<file path="src/rtl/dcsk_pkg.sv">
// Shared types and width helper for the DCSK integrate-and-dump correlator.
package dcsk_pkg;

  typedef enum logic {
    IDLE  = 1'b0,
    ACCUM = 1'b1
  } state_e;

  // Accumulator width: full product width plus enough headroom for a whole symbol.
  function automatic int acc_len(input int word_len, input int spread);
    return 2 * word_len + $clog2(spread);
  endfunction

endpackage

</file>
<file path="src/rtl/dcsk_sample_counter.sv">
// Modulo-SPREAD_FACTOR sample counter with synchronous clear and enable.
// A clear together with enable counts the current sample as sample 0,
// so the counter lands on 1 rather than 0.
module dcsk_sample_counter #(
  parameter  int SPREAD_FACTOR = 16,
  localparam int CNT_W         = $clog2(SPREAD_FACTOR)
) (
  input  logic i_clk,
  input  logic i_arst_n,
  input  logic i_clr,
  input  logic i_en,
  output logic o_tc
);

  logic [CNT_W-1:0] count_q;
  logic [CNT_W-1:0] count_d;
  logic             tc;

  assign tc   = (count_q == CNT_W'(SPREAD_FACTOR - 1));
  assign o_tc = tc;

  // Next count: clear wins, enable advances and wraps at the terminal count.
  always_comb begin
    count_d = count_q;
    if (i_clr) begin
      count_d = i_en ? CNT_W'(1) : '0;
    end else if (i_en) begin
      count_d = tc ? '0 : count_q + CNT_W'(1);
    end
  end

  // Count register.
  always_ff @(posedge i_clk or negedge i_arst_n) begin
    if (!i_arst_n) begin
      count_q <= '0;
    end else begin
      count_q <= count_d;
    end
  end

endmodule

</file>
<file path="src/rtl/dcsk_correlator.sv">
// DCSK integrate-and-dump correlator: sums SPREAD_FACTOR signed products per
// symbol and emits the sum with a sign-based bit decision. The dump is done
// in-line on the final-sample cycle so back-to-back symbols need no bubble.
module dcsk_correlator
  import dcsk_pkg::*;
#(
  parameter  int WORD_LEN      = 8,
  parameter  int SPREAD_FACTOR = 16,
  localparam int ACC_LEN       = acc_len(WORD_LEN, SPREAD_FACTOR)
) (
  input  logic                       i_clk,
  input  logic                       i_arst_n,
  input  logic                       i_sync,
  input  logic                       i_halt,
  input  logic                       i_product_valid,
  input  logic signed [2*WORD_LEN-1:0] i_product,
  output logic signed [ACC_LEN-1:0]  o_corr,
  output logic                       o_bit,
  output logic                       o_bit_valid,
  output logic                       o_busy
);

  localparam int EXT_W = ACC_LEN - 2 * WORD_LEN;

  state_e                    state_q, state_d;
  logic signed [ACC_LEN-1:0] acc_q, acc_d;
  logic signed [ACC_LEN-1:0] corr_q, corr_d;
  logic                      bit_q, bit_d;
  logic                      bit_valid_q, bit_valid_d;
  logic                      busy_q, busy_d;
  logic signed [ACC_LEN-1:0] prod_ext;
  logic signed [ACC_LEN-1:0] sum;
  logic                      accumulating;
  logic                      cnt_clr;
  logic                      cnt_en;
  logic                      cnt_tc;

  assign prod_ext     = {{EXT_W{i_product[2*WORD_LEN-1]}}, i_product};
  assign accumulating = (state_q == ACCUM);

  // Halt and sync both restart the count; a valid product alongside sync is sample 0.
  assign cnt_clr = i_halt | i_sync;
  assign cnt_en  = i_product_valid & ~i_halt & (i_sync | accumulating);

  dcsk_sample_counter #(
    .SPREAD_FACTOR(SPREAD_FACTOR)
  ) u_sample_counter (
    .i_clk   (i_clk),
    .i_arst_n(i_arst_n),
    .i_clr   (cnt_clr),
    .i_en    (cnt_en),
    .o_tc    (cnt_tc)
  );

  // Next-state, accumulate and dump decisions; priority is halt, then sync, then valid.
  always_comb begin
    state_d     = state_q;
    acc_d       = acc_q;
    corr_d      = corr_q;
    bit_d       = bit_q;
    bit_valid_d = 1'b0;
    sum         = acc_q + prod_ext;
    if (i_halt) begin
      state_d = IDLE;
      acc_d   = '0;
    end else if (i_sync) begin
      state_d = ACCUM;
      acc_d   = i_product_valid ? prod_ext : '0;
    end else if (accumulating && i_product_valid) begin
      if (cnt_tc) begin
        acc_d       = '0;
        corr_d      = sum;
        bit_d       = ~sum[ACC_LEN-1];
        bit_valid_d = 1'b1;
      end else begin
        acc_d = sum;
      end
    end
    busy_d = (state_d == ACCUM);
  end

  // State, accumulator and registered outputs.
  always_ff @(posedge i_clk or negedge i_arst_n) begin
    if (!i_arst_n) begin
      state_q     <= IDLE;
      acc_q       <= '0;
      corr_q      <= '0;
      bit_q       <= 1'b0;
      bit_valid_q <= 1'b0;
      busy_q      <= 1'b0;
    end else begin
      state_q     <= state_d;
      acc_q       <= acc_d;
      corr_q      <= corr_d;
      bit_q       <= bit_d;
      bit_valid_q <= bit_valid_d;
      busy_q      <= busy_d;
    end
  end

  assign o_corr      = corr_q;
  assign o_bit       = bit_q;
  assign o_bit_valid = bit_valid_q;
  assign o_busy      = busy_q;

endmodule
</file>
<file path="config.mk">
export PLATFORM = asap7
export DESIGN_NAME = dcsk_correlator
export DESIGN_NICKNAME = d
export VERILOG_FILES = /design/src/rtl/dcsk_pkg.sv /design/src/rtl/dcsk_sample_counter.sv /design/src/rtl/dcsk_correlator.sv
export SDC_FILE = /design/constraint.sdc
export NUM_CORES = 1
export LEC_CHECK = 0
export BUFFER_PORTS_ARGS = -buffer_cell BUFx4_ASAP7_75t_R
export CORE_MARGIN = 1.5
export CORE_UTILIZATION = 60
export CORNER = TC
export CTS_BUF_LIST = BUFx8_ASAP7_75t_R
export DETAILED_ROUTE_END_ITERATION = 8
export PLACE_DENSITY = 0.93
export SYNTH_ARGS = -nofsm -noshare
export SYNTH_HDL_FRONTEND = slang
export SYNTH_SLANG_ARGS = --single-unit
</file>
<file path="constraint.sdc">
# times in ps, capacitances in fF
create_clock -name i_clk -period 468 [get_ports i_clk]
set_clock_uncertainty 15 [all_clocks]
set_input_delay 93.6 -clock i_clk [delete_from_list [all_inputs] [get_ports i_clk]]
set_output_delay 93.6 -clock i_clk [all_outputs]
set_load 0.5 [all_outputs]
</file>
==> out/metrics.csv, run 1 <==
stage,metric,value,unit
sta,max-slew-margin-rel,0.591,
outcome,status,completed,
worst_setup_path,end_kind,flip-flop,
global_routing,grt_pass1_wl,1.84,mm
synth,avgSynthCellArea,0.131,µm²
floorplanning,core_region_area,87.2,µm²
worst_setup_path,crit_type,flip-flop to flip-flop,
synth,synth_ff_type,DFFASRHQNx1,
placed_design,hpwl,859,µm
worst_setup_path,critical_path.cell_chain,INVx1 -> AND2x2 -> FAx1 -> INVx1 -> MAJx3 -> MAJx2 -> BUFx3 -> AOI22x1 -> XNOR2x2 -> AND2x2 -> AO21x1 -> AO222x2,
sta,rsz0062_at_grt,false,
global_routing,gr-total-overflow,0,
routing,routed-via-count,4201,
synth,synth-seq-cells,47,
routing,drcViolationCount,0,
sta,worst_pin_slew,131,ps
routing,wl_per_cell,1.95,µm
floorplanning,initial_core_util,0.628,
cts,cts-root-buf,BUFx8,
global_routing,grt_max_degree,48,
finish,syn_to_final_growth,16.3,%
floorplanning,ioPinCount,44,
worst_setup_path,slowest_delay,67,ps
worst_setup_path,crit_slowest_cell,DFFASRHQNx1,
worst_setup_path,start_kind,flip-flop,
routing,dr.pass1.iters,4,
sta,report.final.setup_viol,0,
cts,cts_hold_buffers,0,
min_path,hold_path.class,flip-flop to flip-flop,
synth,yosysSeqAreaShare,0.325,
worst_setup_path,arrival,438,ps
run,drv_cap,0,
finish,finalNetCount,528,
floorplanning,rows,34,
placed_design,globalplace.congestion,0.554,
sta,drv_slew,0,
placed_design,numPortBuffers,43,
routing,wl_m3,560,µm
routing,wl_m2,362,µm
finish,multi_input_area,33.3,µm²
cts,cts_tree,done,
routing,dr.first_iter.drc_count,191,
synth,syn_inst,418,
synth,yosysUniqueCellTypes,42,
power_and_ir_drop,vdd_drop_max,1990,µV
synth,mappedNetlistArea,54.8,µm²
sta,period_needed,407,ps
routing,wl,1.12,mm
finish,num-fill-cells,392,
worst_setup_path,cp.required,499,ps
finish,antenna_cells,0,
floorplanning,die_x,12.6,µm
cts,htreeDepth,2,
routing,drt-vias-per-instance,7.31,
cts,cts_sinks,47,
floorplanning,dieArea,158,µm²
finish,drive_above_1_share,0.396,
sta,fin_crit_sh,0.870,
finish,seqCellArea,17.8,µm²
synth,ys_warn_count,1,
cts,postCtsSetupBuffers,0,
cts,worstSkewPairLatency,50,ps
power_and_ir_drop,leakagePower,50.2,nW
sta,hold_violations,0,
cts,cts_buffers,5,
sta,timing.setup.tns,0,ps
sta,fin_hold_ws,43.7,ps
routing,topRoutingLayerUsed,M5,
global_routing,grt_use_total,0.0854,
power_and_ir_drop,pwr_density_cell,5470,nW/µm²
cts,path_clk_slew,19,ps
cts,post_cts_resized,0,
routing,wl_m4,168,µm
cts,clockBufferDepth,2,
synth,async_flop_share,1.00,
routing,drtAntennaViolNets,0,
worst_setup_path,path_max_fanout,4,
floorplanning,chipHeight,12.6,µm
sta,fmax,2460,MHz
global_routing,grt_pass1_vias,3916,
==> flip-flops by register name, summed over array words and instances, names as in the netlist <==
| register | count |
|---|---|
| o_corr | 20 |
| o_bit_valid | 1 |
| o_busy | 1 |
| o_bit | 1 |
| acc_q | 20 |
| u_sample_counter.count_q | 4 |
==> metrics by stage <==
stage          area [µm²]  setup slack (ps)  std cells   util  power [W]
2_1_floorplan        56.8              60.6        464      -   0.000244
3_3_place_gp         62.7              30.5        567  0.718   0.000266
3_5_place_dp         62.7              26.1        567  0.718   0.000270
4_1_cts              63.7              61.9        575  0.731   0.000348
5_1_grt              63.7              52.7        575  0.731   0.000361
6_report             63.7              60.7        575  0.731   0.000349
==> report_power, final <==
part,total (W),switching (W),internal [W]
clock network,0.0000789,0.0000402,0.0000387
logic,0.000172,0.0000841,0.0000883
registers,0.0000975,0.0000106,0.0000869
total,0.000349,0.000135,0.000214
==> logic make-up after synthesis <==
family                   Yosys count  synth area share
AO/OA/AOI/OAI                    122             0.263
XOR/XNOR                          42             0.123
adder cells (fa/ha/maj)            4            0.0112
AND/OR/NAND/NOR                  128             0.210
flip-flops                        47             0.325
other                              1          0.000798
buffers and inverters             74            0.0670
==> placed cells by master, fill, tap and decap left out, types with 5 or more instances in the layout <==
cell type | Yosys | layout
BUFx4 | 0 | 43
XOR2x2 | 7 | 7
AO21x1 | 38 | 38
AO22x1 | 10 | 10
NAND2x1 | 16 | 16
AO221x1 | 8 | 8
TIEHIx1 | 1 | 47
DFFASRHQNx1 | 47 | 47
AND2x2 | 53 | 53
OR2x2 | 11 | 11
AO32x1 | 8 | 8
BUFx3 | 0 | 5
OAI21x1 | 8 | 8
BUFx8 | 0 | 5
OA21x2 | 13 | 13
OA211x2 | 9 | 9
NOR2x1 | 8 | 8
INVx1 | 59 | 60
XNOR2x2 | 34 | 34
AO222x2 | 5 | 5
AND3x1 | 16 | 16
AOI21x1 | 7 | 7
OR3x1 | 14 | 14
==> layout make-up <==
class | count | area share
Sequential cell | 47 | 0.280
Multi-Input combinational cell | 296 | 0.522
Tap cell | 68 | 0.0311
Clock inverter | 3 | 0.00297
Clock buffer | 5 | 0.0137
Timing Repair Buffer | 48 | 0.0757
Inverter | 61 | 0.0428
Tie cell | 47 | 0.0323
==> synthesized netlist by cell type, drive strengths merged, types with 3 or more instances <==
cell type,instances,area (µm²)
AO222,5,0.875
OA21,13,1.33
XOR2,7,1.12
AOI21,7,0.816
AO32,8,0.933
XNOR2,35,5.63
AO22,11,1.46
DFFASRHQN,47,17.8
BUF,13,0.948
OR3,14,1.22
INV,61,2.73
OAI21,8,0.933
MAJ,3,0.408
AND3,16,1.40
AO21,39,3.43
AND2,53,4.64
AOI22,4,0.583
AO221,9,1.33
NOR2,8,0.700
OR2,11,0.962
NAND2,16,1.40
AND4,4,0.408
OA211,9,1.05
==> worst max-delay path, delay by kind of cell (launching register included) <==
kind	cells	cell delay (ps)
adder cells (fa/ha/maj)	3	93
AO/OA/AOI/OAI	3	82
flip-flops	1	67
buffers and inverters	3	59
AND/OR/NAND/NOR	2	47
XOR/XNOR	1	41
==> metal layers <==
metal	vias to the layer above	track usage
M1	1564	-
M2	2260	0.199
M3	347	0.176
M4	30	0.0199
M5	0	0.0189
M6	0	0
M7	-	0
==> final timing paths <==
kind                                                   from                     endpoint  slack, ps  cells after the start
worst max-delay path                               acc_q[0]                     acc_q[6]         61                     12
worst min-delay path            u_sample_counter.count_q[3]  u_sample_counter.count_q[3]         44                      1
worst max register to register                     acc_q[0]                     acc_q[6]         61                     12
worst min register to register  u_sample_counter.count_q[3]  u_sample_counter.count_q[3]         44                      1
max in group asynchronous                          i_arst_n                    o_corr[9]        354                      1
min in group asynchronous                          i_arst_n                     acc_q[7]         47                      1
No activity file was read; power rests on OpenSTA's default activity.
==> run 2, diff against run 1 <==
CORE_UTILIZATION = 50   (was 60)
PLACE_DENSITY = 0.84   (was 0.93)
clock period = 350 ps   (was 468 ps; I/O delays follow)
==> run 2 against run 1 <==
Compared with the run above:
- the flow now finishes with violations (setup timing)
- largest power group unchanged
- hold slack worse by 22 ps
- highest routed layer unchanged
- largest cell class unchanged
- utilization shrank 7.3 points
- die area is 15% higher
- setup slack worse by 91 ps
==> out/metrics.csv, run 2 (same netlist as run 1, synthesis figures left out) <==
stage,metric,value,unit
outcome,status,"complete, but fails checks",
outcome,violations,setup timing,
floorplanning,rows,38,
cts,clockBufferDepth,2,
finish,layout_commonest_cell,BUFx3,
routing,dr.first_iter.drc_count,119,
worst_setup_path,critical-path-top-delay-family,adder cells,
worst_setup_path,cp.required,380,ps
cts,htreeDepth,2,
routing,routed-via-count,4375,
routing,wl,1.19,mm
finish,most-common-layout-cells,"BUFx3, INVx1, AND2x2",
routing,wl_per_cell,1.82,µm
sta,rsz0062_at_grt,true,
sta,drv_slew,0,
global_routing,gr-total-overflow,0,
power_and_ir_drop,leakagePower,59.7,nW
finish,antenna_cells,0,
worst_setup_path,crit_slowest_cell,DFFASRHQNx1,
finish,fin_cells,652,
floorplanning,ioPinCount,44,
cts,cts_hold_buffers,0,
cts,cts_buffers,5,
cts,cts-root-buf,BUFx8,
routing,wl_m2,416,µm
floorplanning,chipHeight,13.5,µm
global_routing,grt_pass1_wl,1.95,mm
worst_setup_path,end_kind,flip-flop,
floorplanning,initial_core_util,0.513,
placed_design,dpl.cell_count,640,
worst_setup_path,slowest_delay,61,ps
global_routing,grt_pass1_vias,4079,
worst_setup_path,start_kind,flip-flop,
worst_setup_path,path_max_fanout,3,
cts,worstSkewPairLatency,50,ps
power_and_ir_drop,pwr_density_cell,7330,nW/µm²
worst_setup_path,path_buf_inv,3,
cts,cts_tree,done,
sta,max-slew-margin-rel,0.623,
sta,period_needed,380,ps
routing,wl_m4,133,µm
min_path,hold_path.class,primary input to asynchronous set/reset pin,
sta,worst_pin_slew,121,ps
finish,syn_to_final_growth,28.3,%
routing,wl_m3,598,µm
worst_setup_path,rrSetupSlack,-30,ps
sta,report.final.setup_viol,14,
sta,fmax,2630,MHz
power_and_ir_drop,vdd_drop_max,3420,µV
global_routing,grt_max_degree,48,
finish,num-fill-cells,527,
cts,cts_sinks,47,
floorplanning,core_region_area,107,µm²
routing,drtAntennaViolNets,0,
sta,fin_crit_sh,1.09,
routing,drt-vias-per-instance,6.71,
finish,drive_above_1_share,0.470,
floorplanning,dieArea,181,µm²
finish,finalNetCount,597,
worst_setup_path,crit_type,flip-flop to flip-flop,
sta,layout_setup_ws,-30.1,ps
cts,path_clk_slew,18,ps
placed_design,globalplace.congestion,0.589,
routing,drcViolationCount,0,
worst_setup_path,arrival,410,ps
worst_setup_path,critical_path.cell_chain,INVx1 -> AND2x2 -> FAx1 -> INVx1 -> MAJx3 -> MAJx2 -> BUFx6f -> AOI22x1 -> XNOR2x2 -> AND2x2 -> AO21x1 -> AO222x2,
floorplanning,die_x,13.5,µm
placed_design,hpwl,922,µm
power_and_ir_drop,total_power,0.000515,W
global_routing,grt_use_total,0.0806,
run,drv_cap,0,
placed_design,numPortBuffers,43,
sta,hold_violations,0,
routing,dr.pass1.iters,5,
run 2: cell types whose count changed in the layout (fill, tap and decap cells not counted), sizes merged:
cell and delta:
BUF +69
run 2: per-stage QoR:
stage               setup TNS [ps]  hold slack (ps)  setup slack [ps]  utilization  area (µm²)
CTS                           -318             27.6             -31.5        0.656        70.1
floorplan                     -302             33.8             -43.2            -        56.8
finish                        -262             22.2             -30.1        0.658        70.3
global placement              -806             43.8             -53.1        0.642        68.7
global route                  -441             26.7             -40.8        0.658        70.3
detailed placement            -886             44.8             -57.3        0.642        68.7
run 2: path summary, 6_finish.rpt:
check                                       startpoint                           to  cells past startpoint
setup / recovery                              acc_q[0]                     acc_q[6]                     12
hold / removal                                i_arst_n                   o_corr[17]                      1
setup reg to reg                              acc_q[0]                     acc_q[6]                     12
hold reg to reg            u_sample_counter.count_q[3]  u_sample_counter.count_q[3]                      1
max in group asynchronous                     i_arst_n                     acc_q[5]                      1
min in group i_clk                              i_halt                       o_busy                      3
run 2: power breakdown:
part           leakage [nW]  total [W]  internal, W  switching, W
sequential             7.16   0.000128     0.000116     0.0000114
clock                  1.37   0.000109    0.0000518     0.0000568
combinational          51.2   0.000279     0.000155      0.000124
total                  59.7   0.000515     0.000323      0.000192
run 2: routing by layer:
layer,GRT usage,part of all wire
M7,0,0
M6,0,0
M4,0.0157,0.11
M5,0.0189,0.032
M2,0.181,0.35
M3,0.174,0.50
run 2: cell type report:
class	instances	area [µm²]	area share
Inverter	61	2.73	0.0388
Timing Repair Buffer	117	11.2	0.159
Clock inverter	3	0.190	0.00270
Tie cell	47	2.06	0.0292
Clock buffer	5	0.875	0.0124
Multi-Input combinational cell	296	33.3	0.473
Tap cell	76	2.22	0.0315
Sequential cell	47	17.8	0.253
run 2: repair_timing:
action	in CTS	in global routing
pin swaps	26	27
cloned	0	0
setup endpoints to repair	19	26
setup buffers	3	3
resized for setup	2	4
